[config.mk]
export PLATFORM = asap7
export DESIGN_NAME = commit_ctrl
export DESIGN_NICKNAME = d
export VERILOG_FILES = /design/src/rtl/commit_ctrl.sv
export SDC_FILE = /design/constraint.sdc
export NUM_CORES = 1
export LEC_CHECK = 0
export BUFFER_PORTS_ARGS = -buffer_cell BUFx3_ASAP7_75t_R
export CORE_ASPECT_RATIO = 2
export CORE_MARGIN = 1.2
export CORE_UTILIZATION = 30
export CORNER = WC
export DETAILED_ROUTE_END_ITERATION = 6
export GPL_ROUTABILITY_DRIVEN = 0
export PLACE_DENSITY = 0.67
export SLEW_MARGIN = 20
export SYNTH_ARGS = -nofsm -noshare
export SYNTH_HDL_FRONTEND = slang
export SYNTH_SLANG_ARGS = --single-unit
[constraint.sdc]
# times in ps, capacitances in fF
create_clock -name clk -period 610 [get_ports clk]
set_clock_uncertainty 15 [all_clocks]
set_input_delay 122 -clock clk [delete_from_list [all_inputs] [get_ports clk]]
set_output_delay 122 -clock clk [all_outputs]
set_load 2 [all_outputs]
[src/rtl/commit_ctrl.sv]
// commit_ctrl: commit-side controller behind the reorder buffer.
//   Retires up to two in-order ROB slots per cycle (slot 0 oldest), drives the
//   architectural RAT and free-list release ports, counts retired instructions,
//   and converts retiring events into a one-cycle flush plus front-end redirect.
//   It also owns interrupt injection and the IDLE wait state.
// Ports:
//   clk, rst_n          clock, asynchronous active-low reset
//   cmt_*_i             per-slot retirement info from the ROB (index 0 = oldest)
//   int_pending_i       interrupt pending from CSR
//   eentry_i, era_i     exception entry / exception return address
//   flush_o, redirect_* one-cycle flush and redirect pulse
//   excp_*_o, ertn_o    exception / ERTN report to CSR
//   arat_*_o            architectural RAT write port (2 lanes)
//   fl_rel_*_o          free-list release port (2 lanes)
//   idle_o, instret_o   IDLE level, retired-instruction counter
module commit_ctrl #(
  parameter int PC_W   = 32,
  parameter int AREG_W = 5,
  parameter int PREG_W = 6
) (
  input  logic                   clk,
  input  logic                   rst_n,
  input  logic [1:0]             cmt_valid_i,
  input  logic [1:0][PC_W-1:0]   cmt_pc_i,
  input  logic [1:0]             cmt_br_redirect_i,
  input  logic [1:0][PC_W-1:0]   cmt_br_target_i,
  input  logic [1:0]             cmt_excp_valid_i,
  input  logic [1:0][5:0]        cmt_ecode_i,
  input  logic [1:0][PC_W-1:0]   cmt_badv_i,
  input  logic [1:0]             cmt_ertn_i,
  input  logic [1:0]             cmt_idle_i,
  input  logic [1:0]             cmt_serial_i,
  input  logic [1:0]             cmt_we_i,
  input  logic [1:0][AREG_W-1:0] cmt_areg_i,
  input  logic [1:0][PREG_W-1:0] cmt_preg_i,
  input  logic [1:0][PREG_W-1:0] cmt_old_preg_i,
  input  logic [1:0]             cmt_old_valid_i,
  input  logic                   int_pending_i,
  input  logic [PC_W-1:0]        eentry_i,
  input  logic [PC_W-1:0]        era_i,
  output logic                   flush_o,
  output logic                   redirect_valid_o,
  output logic [PC_W-1:0]        redirect_pc_o,
  output logic                   excp_valid_o,
  output logic [5:0]             excp_ecode_o,
  output logic [PC_W-1:0]        excp_epc_o,
  output logic [PC_W-1:0]        excp_badv_o,
  output logic                   ertn_o,
  output logic [1:0]             arat_we_o,
  output logic [1:0][AREG_W-1:0] arat_areg_o,
  output logic [1:0][PREG_W-1:0] arat_preg_o,
  output logic [1:0]             fl_rel_valid_o,
  output logic [1:0][PREG_W-1:0] fl_rel_preg_o,
  output logic                   idle_o,
  output logic [31:0]            instret_o
);

  typedef enum logic [1:0] {S_RUN, S_FLUSH, S_IDLE} state_e;

  localparam logic [PC_W-1:0] PC_STEP = PC_W'(4);

  state_e                   state_q, state_d;
  logic [PC_W-1:0]          idle_pc_q, idle_pc_d;
  logic [31:0]              instret_q, instret_d;
  logic                     flush_q, flush_d;
  logic                     redirect_valid_q, redirect_valid_d;
  logic [PC_W-1:0]          redirect_pc_q, redirect_pc_d;
  logic                     excp_valid_q, excp_valid_d;
  logic [5:0]               excp_ecode_q, excp_ecode_d;
  logic [PC_W-1:0]          excp_epc_q, excp_epc_d;
  logic [PC_W-1:0]          excp_badv_q, excp_badv_d;
  logic                     ertn_q, ertn_d;
  logic [1:0]               arat_we_q, arat_we_d;
  logic [1:0][AREG_W-1:0]   arat_areg_q, arat_areg_d;
  logic [1:0][PREG_W-1:0]   arat_preg_q, arat_preg_d;
  logic [1:0]               fl_rel_valid_q, fl_rel_valid_d;
  logic [1:0][PREG_W-1:0]   fl_rel_preg_q, fl_rel_preg_d;
  logic                     idle_q, idle_d;

  logic [1:0] evt;
  logic [1:0] acc;
  logic       young;

  assign evt = cmt_excp_valid_i | cmt_ertn_i | cmt_br_redirect_i | cmt_idle_i | cmt_serial_i;

  always_comb begin
    state_d          = state_q;
    idle_pc_d        = idle_pc_q;
    instret_d        = instret_q;
    flush_d          = 1'b0;
    redirect_valid_d = 1'b0;
    redirect_pc_d    = '0;
    excp_valid_d     = 1'b0;
    excp_ecode_d     = '0;
    excp_epc_d       = '0;
    excp_badv_d      = '0;
    ertn_d           = 1'b0;
    arat_we_d        = '0;
    arat_areg_d      = '0;
    arat_preg_d      = '0;
    fl_rel_valid_d   = '0;
    fl_rel_preg_d    = '0;
    acc              = '0;
    young            = 1'b0;

    unique case (state_q)
      S_RUN: begin
        // A pending interrupt claims the retire slot before anything commits.
        acc[0] = cmt_valid_i[0] & ~int_pending_i;
        acc[1] = cmt_valid_i[1] & acc[0] & ~evt[0];
        young  = acc[1];

        for (int k = 0; k < 2; k++) begin
          if (acc[k]) begin
            if (cmt_excp_valid_i[k]) begin
              // Faulting slot never becomes architectural: return its new preg.
              fl_rel_valid_d[k] = cmt_we_i[k];
              fl_rel_preg_d[k]  = cmt_we_i[k] ? cmt_preg_i[k] : '0;
            end else begin
              arat_we_d[k]      = cmt_we_i[k];
              arat_areg_d[k]    = cmt_we_i[k] ? cmt_areg_i[k] : '0;
              arat_preg_d[k]    = cmt_we_i[k] ? cmt_preg_i[k] : '0;
              fl_rel_valid_d[k] = cmt_we_i[k] & cmt_old_valid_i[k];
              fl_rel_preg_d[k]  = (cmt_we_i[k] & cmt_old_valid_i[k]) ? cmt_old_preg_i[k] : '0;
              instret_d         = instret_d + 32'd1;
            end
          end
        end

        if (int_pending_i && cmt_valid_i[0]) begin
          flush_d          = 1'b1;
          redirect_valid_d = 1'b1;
          redirect_pc_d    = eentry_i;
          excp_valid_d     = 1'b1;
          excp_epc_d       = cmt_pc_i[0];
          state_d          = S_FLUSH;
        end else if (acc[0] && evt[young]) begin
          flush_d          = 1'b1;
          redirect_valid_d = 1'b1;
          state_d          = S_FLUSH;
          if (cmt_excp_valid_i[young]) begin
            redirect_pc_d = eentry_i;
            excp_valid_d  = 1'b1;
            excp_ecode_d  = cmt_ecode_i[young];
            excp_epc_d    = cmt_pc_i[young];
            excp_badv_d   = cmt_badv_i[young];
          end else if (cmt_ertn_i[young]) begin
            redirect_pc_d = era_i;
            ertn_d        = 1'b1;
          end else if (cmt_br_redirect_i[young]) begin
            redirect_pc_d = cmt_br_target_i[young];
          end else if (cmt_idle_i[young]) begin
            redirect_pc_d = cmt_pc_i[young] + PC_STEP;
            idle_pc_d     = cmt_pc_i[young] + PC_STEP;
            state_d       = S_IDLE;
          end else begin
            redirect_pc_d = cmt_pc_i[young] + PC_STEP;
          end
        end
      end

      // Everything presented during the flush cycle is wrong-path.
      S_FLUSH: state_d = S_RUN;

      S_IDLE: begin
        if (int_pending_i) begin
          flush_d          = 1'b1;
          redirect_valid_d = 1'b1;
          redirect_pc_d    = eentry_i;
          excp_valid_d     = 1'b1;
          excp_epc_d       = idle_pc_q;
          state_d          = S_FLUSH;
        end
      end

      default: state_d = S_RUN;
    endcase

    idle_d = (state_d == S_IDLE);
  end

  always_ff @(posedge clk or negedge rst_n) begin
    if (!rst_n) begin
      state_q          <= S_RUN;
      idle_pc_q        <= '0;
      instret_q        <= '0;
      flush_q          <= 1'b0;
      redirect_valid_q <= 1'b0;
      redirect_pc_q    <= '0;
      excp_valid_q     <= 1'b0;
      excp_ecode_q     <= '0;
      excp_epc_q       <= '0;
      excp_badv_q      <= '0;
      ertn_q           <= 1'b0;
      arat_we_q        <= '0;
      arat_areg_q      <= '0;
      arat_preg_q      <= '0;
      fl_rel_valid_q   <= '0;
      fl_rel_preg_q    <= '0;
      idle_q           <= 1'b0;
    end else begin
      state_q          <= state_d;
      idle_pc_q        <= idle_pc_d;
      instret_q        <= instret_d;
      flush_q          <= flush_d;
      redirect_valid_q <= redirect_valid_d;
      redirect_pc_q    <= redirect_pc_d;
      excp_valid_q     <= excp_valid_d;
      excp_ecode_q     <= excp_ecode_d;
      excp_epc_q       <= excp_epc_d;
      excp_badv_q      <= excp_badv_d;
      ertn_q           <= ertn_d;
      arat_we_q        <= arat_we_d;
      arat_areg_q      <= arat_areg_d;
      arat_preg_q      <= arat_preg_d;
      fl_rel_valid_q   <= fl_rel_valid_d;
      fl_rel_preg_q    <= fl_rel_preg_d;
      idle_q           <= idle_d;
    end
  end

  assign flush_o          = flush_q;
  assign redirect_valid_o = redirect_valid_q;
  assign redirect_pc_o    = redirect_pc_q;
  assign excp_valid_o     = excp_valid_q;
  assign excp_ecode_o     = excp_ecode_q;
  assign excp_epc_o       = excp_epc_q;
  assign excp_badv_o      = excp_badv_q;
  assign ertn_o           = ertn_q;
  assign arat_we_o        = arat_we_q;
  assign arat_areg_o      = arat_areg_q;
  assign arat_preg_o      = arat_preg_q;
  assign fl_rel_valid_o   = fl_rel_valid_q;
  assign fl_rel_preg_o    = fl_rel_preg_q;
  assign idle_o           = idle_q;
  assign instret_o        = instret_q;

endmodule

==> impl_metrics.tcl, run 1 <==
set metrics [dict create \
    clockPowerShare 0.306 \
    report.final.hold_viol_count 0 \
    endpoint_kind "flip-flop" \
    synth_area_leader_cell "DFFASRHQNx1" \
    nFillCells 3150 \
    clock_sinks 209 \
    async_flop_share 1.00 \
    finalSetupViolations 9 \
    failed_checks "negative setup slack" \
    p_int_mw 0.570 \
    ys_types 37 \
    die_y_um 37.8 \
    finalMaxSlewViolations 0 \
    layout-drive-gt1-share 0.466 \
    worstHoldPathType "in2reg" \
    cts_tree "built" \
    clk_pin_slew_ps 24 \
    drc 0 \
    grt_usage 0.106 \
    cp-start-kind "flip-flop" \
    vias_per_cell 6.80 \
    synth-xor-area-share 0.0546 \
    clock_latency_ps 120 \
    fin_nets 2595 \
    cts-root-buf "BUFx8" \
    synth_warnings 1 \
    grt_pass1_vias 16400 \
    syn-cell-area_sq_um 188 \
    diodes 0 \
    arrival_ps 710 \
    peakVddDrop_uv 1800 \
    syn_inst 1404 \
    synth_comb_area_leader "simple AND/OR/NAND/NOR gates" \
    setup_slack_ps -30.2 \
    fp.coreArea_sq_um 618 \
    synth_compound_area_frac 0.204 \
    dr.pass1.iters 5 \
    drt_iter0_markers 384 \
    port_buffers 497 \
    grt_max_degree 55 \
    cts_buffer_depth 3 \
    maxCapViolCount 0 \
    rows 130 \
    syn_avg_cell_area_sq_um 0.134 \
    swShare 0.335 \
    final_common_cell "BUFx3" \
    p_switching_mw 0.290 \
    dieArea_sq_um 759 \
    total_power_mw 0.863 \
    max_slew.worst_pin.slew_ps 206 \
    dp_hpwl_um 5840 \
    syn2layout_area_growth_pct 42.9 \
    initial_core_util 0.304 \
    critPathRequiredTime_ps 679 \
    max_freq_mhz 1560 \
    synth_seq_cells 209 \
    seqPwrFrac 0.318 \
    relSlewSlack 0.356 \
    fin_setup_tns_ps -99.7 \
    drt_wl_total_um 6930 \
    synthAdderAreaFrac 0 \
    period_share 1.05 \
    total_leakage_power_nw 3250 \
    synth_ff_type "DFFASRHQNx1" \
    via_count 17283 \
    overflow 0 \
    finalCriticalPeriod_ps 640 \
    numCtsBuffers 14 \
    status "finished with violations" \
    ys_seq_area_frac 0.422 \
    synthSimpleGateAreaFrac 0.227 \
    chipWidth_um 20.1 \
    combPwrFrac 0.376 \
    layout.cells.most_common_list "BUFx3 (517), INVx1 (236), DFFASRHQNx1 (209), TIEHIx1 (209), BUFx2 (186)" \
    ios 498 \
    powerDensity_nw_per_um2 3220 \
    worstSetupPathType "reg2reg" \
    grt_pass1_wl_um 9950 \
    crit_fanout 8 \
    rsz0062_at_grt "true" \
    yosys.area.top_type_share 0.422 \
    netlist_top_cells_area "DFFASRHQNx1 (42%), AO21x1 (7.7%), AND3x1 (6.1%)" \
    ant_nets 0 \
    cts.htree.levels 1 \
    drt-wirelength-per-cell_um 2.72 \
]
## sequential cells by signal (all words and copies together) (netlist names), 6 cells and up
signal	flops
excp_badv_o	32
excp_epc_o	32
idle_pc_q	32
instret_o	32
redirect_pc_o	32
arat_preg_o	12
fl_rel_preg_o	12
arat_areg_o	10
excp_ecode_o	6
## layout make-up
class                      instances  area (sq um)  share of cell area
sequential                       209          79.2               0.295
clock inverter                     5         0.948             0.00353
multi-input combinational        865          92.3               0.344
clock buffer                      19          5.13              0.0191
inverter                         238          10.4              0.0389
tap                              260          7.58              0.0282
tie                              209          9.14              0.0341
timing repair buffer             737          63.7               0.237
## logic make-up after synthesis
kind of cell              Yosys count
and+or+nand+nor                   464
AOI/OAI and AO/OA                 338
buffers and inverters             329
DFF                               209
xor gates and xnor gates           63
other                               1
## path summary, 6_finish.rpt
kind                                      startpoint                     endpoint  slack (ps)  depth (start not counted)
setup / recovery            instret_o[0]$_DFFE_PN0P_    instret_o[22]$_DFFE_PN0P_         -30                          9
hold / removal                         cmt_areg_i[9]     arat_areg_o[9]$_DFF_PN0_           8                          2
setup reg to reg            instret_o[0]$_DFFE_PN0P_    instret_o[22]$_DFFE_PN0P_         -30                          9
hold reg to reg            idle_pc_q[14]$_DFFE_PN0P_    idle_pc_q[14]$_DFFE_PN0P_          88                          2
max in group asynchronous                      rst_n  redirect_pc_o[26]$_DFF_PN0_         392                          3
min in group asynchronous                      rst_n     excp_epc_o[24]$_DFF_PN0_          13                          2
## synthesized netlist by cell type (all sizes together) (12+ instances only)
master and count:
AND2 116, AND3 130, AO21 166, AO22 12, AO222 45, AO32 16, BUF 91, DFFASRHQN 209
INV 238, NAND2 40, NOR2 21, OA21 30, OA211 12, OAI21 24, OR2 26, OR3 54
OR4 31, OR5 19, XNOR2 54
## power groups by stage
stage | sequential, mW | clock [mW] | combinational, mW
after floorplan | 0.284 | 0 | 0.175
after global placement | 0.279 | 0 | 0.315
after detailed placement | 0.279 | 0 | 0.317
after CTS | 0.275 | 0.267 | 0.324
after global routing | 0.276 | 0.277 | 0.339
final | 0.274 | 0.264 | 0.325
## stage by stage
| step | util | worst slack (ps) | area [sq um] | hold WS, ps | std cells |
|---|---|---|---|---|---|
| floorplan | - | -43.9 | 198 | 78.8 | 1612 |
| global placement | 0.423 | -104 | 261 | 87.1 | 2507 |
| detailed placement | 0.423 | -105 | 261 | 86.9 | 2507 |
| CTS | 0.434 | -26.3 | 268 | 1.05 | 2538 |
| global route | 0.434 | -37.6 | 268 | 0.282 | 2542 |
| finish | 0.434 | -30.2 | 268 | 8.48 | 2542 |
## routing by layer
metal,global-route usage,up-vias,wire [um]
M1,-,6326,-
M4,0.0493,238,990
M7,0,-,0
M5,0.0325,4,323
M3,0.233,1384,3510
M2,0.203,9331,2100
M6,0,0,0
## critical path, cell delays in order, from the launching register on
cell         delay, ps
DFFASRHQNx1         95
OR3x1               53
OR5x1               72
BUFx6f              37
OR5x1               73
XNOR2x2             50
OR4x1               74
OR3x1               56
XNOR2x2             46
OA21x2              30
## what timing repair did
action | in CTS | in global routing
pin swaps | 16 | 18
setup buffers | 6 | 1
hold endpoints to repair | 48 | 3
endpoints found under the setup margin | 14 | 17
gates resized for setup | 6 | 3
hold buffers | 1 | 3
Power figures use the tool's default switching activity.
==> run 2, diff against run 1 <==
Settings changed: MAX_ROUTING_LAYER set to M5.
==> run 2 against run 1 <==
The flow still finishes with violations (negative setup slack). Final cell count shrank 0.35%. Non-clock buffer count shrank 8. Count of clock-buffer cells in the layout shrank 3. Critical path type unchanged. Largest cell class unchanged. Largest power group unchanged.
==> impl_metrics.tcl, run 2 (same netlist as run 1, synthesis figures left out) <==
set metrics [dict create \
    status "finished with violations" \
    failed_checks "negative setup slack" \
    ant_nets 0 \
    drt-wirelength-per-cell_um 2.73 \
    rsz0062_at_grt "true" \
    initial_core_util 0.304 \
    relSlewSlack 0.329 \
    worstSetupPathType "reg2reg" \
    drt_iter0_markers 383 \
    endpoint_kind "flip-flop" \
    layout-drive-gt1-share 0.464 \
    clock_sinks 209 \
    die_y_um 37.8 \
    cts_tree "built" \
    report.final.hold_viol_count 0 \
    vias_per_cell 6.77 \
    critPathRequiredTime_ps 683 \
    clk_pin_slew_ps 23 \
    whs_path_depth 2 \
    worstHoldPathType "in2reg" \
    slowest_delay_ps 96 \
    fp.coreArea_sq_um 618 \
    crit_cells 9 \
    min_to "arat_areg_o[9]$_DFF_PN0_" \
    rows 130 \
    crit_fanout 8 \
    cts-root-buf "BUFx8" \
    arrival_ps 705 \
    grt_util_m4 0.0427 \
    crit_family "simple AND/OR/NAND/NOR gates" \
    dpl_cell_area_sq_um 261 \
    port_buffers 497 \
    dieArea_sq_um 759 \
    drt_wl_total_um 6930 \
    grt_pass1_wl_um 9940 \
    final_cell_area_sq_um 268 \
    grt-busiest-layer "M3" \
    final_util 0.433 \
    hold_start "cmt_areg_i[9]" \
    critical_path.cell_chain "OR3x1 -> OR5x1 -> BUFx6f -> OR5x1 -> XNOR2x2 -> OR4x1 -> OR3x1 -> XNOR2x2 -> OA21x2" \
    maxCapViolCount 0 \
    drc 0 \
    powerDensity_nw_per_um2 3180 \
    overflow 0 \
    r2r_end "instret_o[22]$_DFFE_PN0P_" \
    chipWidth_um 20.1 \
    final_common_cell "BUFx3" \
    dp_slack_ps -102 \
    ios 498 \
    grt_usage 0.139 \
    grt_pass1_vias 16546 \
    clock_latency_ps 118 \
    period_share 1.04 \
    numCtsBuffers 14 \
    reg2reg_depth 9 \
    setup_slack_ps -22.7 \
    max_slew.worst_pin.slew_ps 215 \
    total_leakage_power_nw 3220 \
    cp-start-kind "flip-flop" \
    finalCriticalPeriod_ps 633 \
    syn2layout_area_growth_pct 42.5 \
    gr-usage-m2 0.209 \
    holdWs_ps 9.21 \
    r2r_start "instret_o[1]$_DFFE_PN0P_" \
    path_buf_inv 1 \
    layout.cells.most_common_list "BUFx3 (516), INVx1 (236), DFFASRHQNx1 (209), TIEHIx1 (209), BUFx2 (178)" \
    max_freq_mhz 1580 \
    total_power_mw 0.850 \
    use_m3 0.235 \
    reg2reg_slack_ps -23 \
    via_count 17156 \
    finalSetupViolations 10 \
    dp_hpwl_um 5810 \
    slowest_stage "DFFASRHQNx1" \
    dr.pass1.iters 4 \
    cts.htree.levels 1 \
    peakVddDrop_uv 1560 \
    cts_buffer_depth 3 \
    finalMaxSlewViolations 0 \
    grt_max_degree 70 \
    fin_nets 2587 \
    diodes 0 \
]
-- run 2: changes by cell type in the layout (fill, tap and decap cells not counted), sizes merged --
cell	delta
INV	+1
BUF	-11
CKINVDC	+1
-- run 2: what timing repair did --
action	in CTS	in global routing
endpoints found under the hold margin	8	2
resized for setup	4	3
setup endpoints to repair	13	12
pin swaps	13	3
hold buffers	1	2
setup buffers	4	4
cloned	0	0
-- run 2: worst reg2reg max path, stage delays in order (launching register included) --
cell and delay [ps]:
DFFASRHQNx1 96, OR3x1 55, OR5x1 71, BUFx6f 36, OR5x1 75, XNOR2x2 51
OR4x1 70, OR3x1 57, XNOR2x2 47, OA21x2 29
-- run 2: layer usage --
layer	routed length (um)	vias up
M4	913	233
M5	320	0
M7	0	-
M6	0	0
M3	3530	1375
M1	-	6310
M2	2170	9238
-- run 2: how the worst max path moves through the flow --
stage,startpoint,endpoint,slack (ps)
floorplan,cmt_br_redirect_i[0],idle_pc_q[19]$_DFFE_PN0P_,-44
global route,instret_o[2]$_DFFE_PN0P_,instret_o[22]$_DFFE_PN0P_,-31
finish,instret_o[1]$_DFFE_PN0P_,instret_o[22]$_DFFE_PN0P_,-23
detailed placement,cmt_br_redirect_i[0],redirect_pc_o[30]$_DFF_PN0_,-102
global placement,cmt_br_redirect_i[0],redirect_pc_o[30]$_DFF_PN0_,-107
CTS,instret_o[1]$_DFFE_PN0P_,instret_o[22]$_DFFE_PN0P_,-21
-- run 2: stage by stage --
step | cells | TNS, ps
floorplan | 1612 | -1619
global placement | 2499 | -6391
detailed placement | 2499 | -6369
CTS | 2527 | -88.3
global route | 2533 | -220
finish | 2533 | -114
-- run 2: power by group --
group / switching (mW) / internal, mW
Combinational: 0.153 / 0.167
Sequential: 0.0149 / 0.259
Clock: 0.122 / 0.130
Total: 0.290 / 0.556
-- run 2: layout make-up --
cell class | instances | area (sq um)
Sequential cell | 209 | 79.2
Clock buffer | 16 | 4.58
Inverter | 238 | 10.4
Multi-Input combinational cell | 865 | 92.3
Tap cell | 260 | 7.58
Clock inverter | 7 | 1.33
Tie cell | 209 | 9.14
Fill cell | 3142 | 350
Timing Repair Buffer | 729 | 63.0
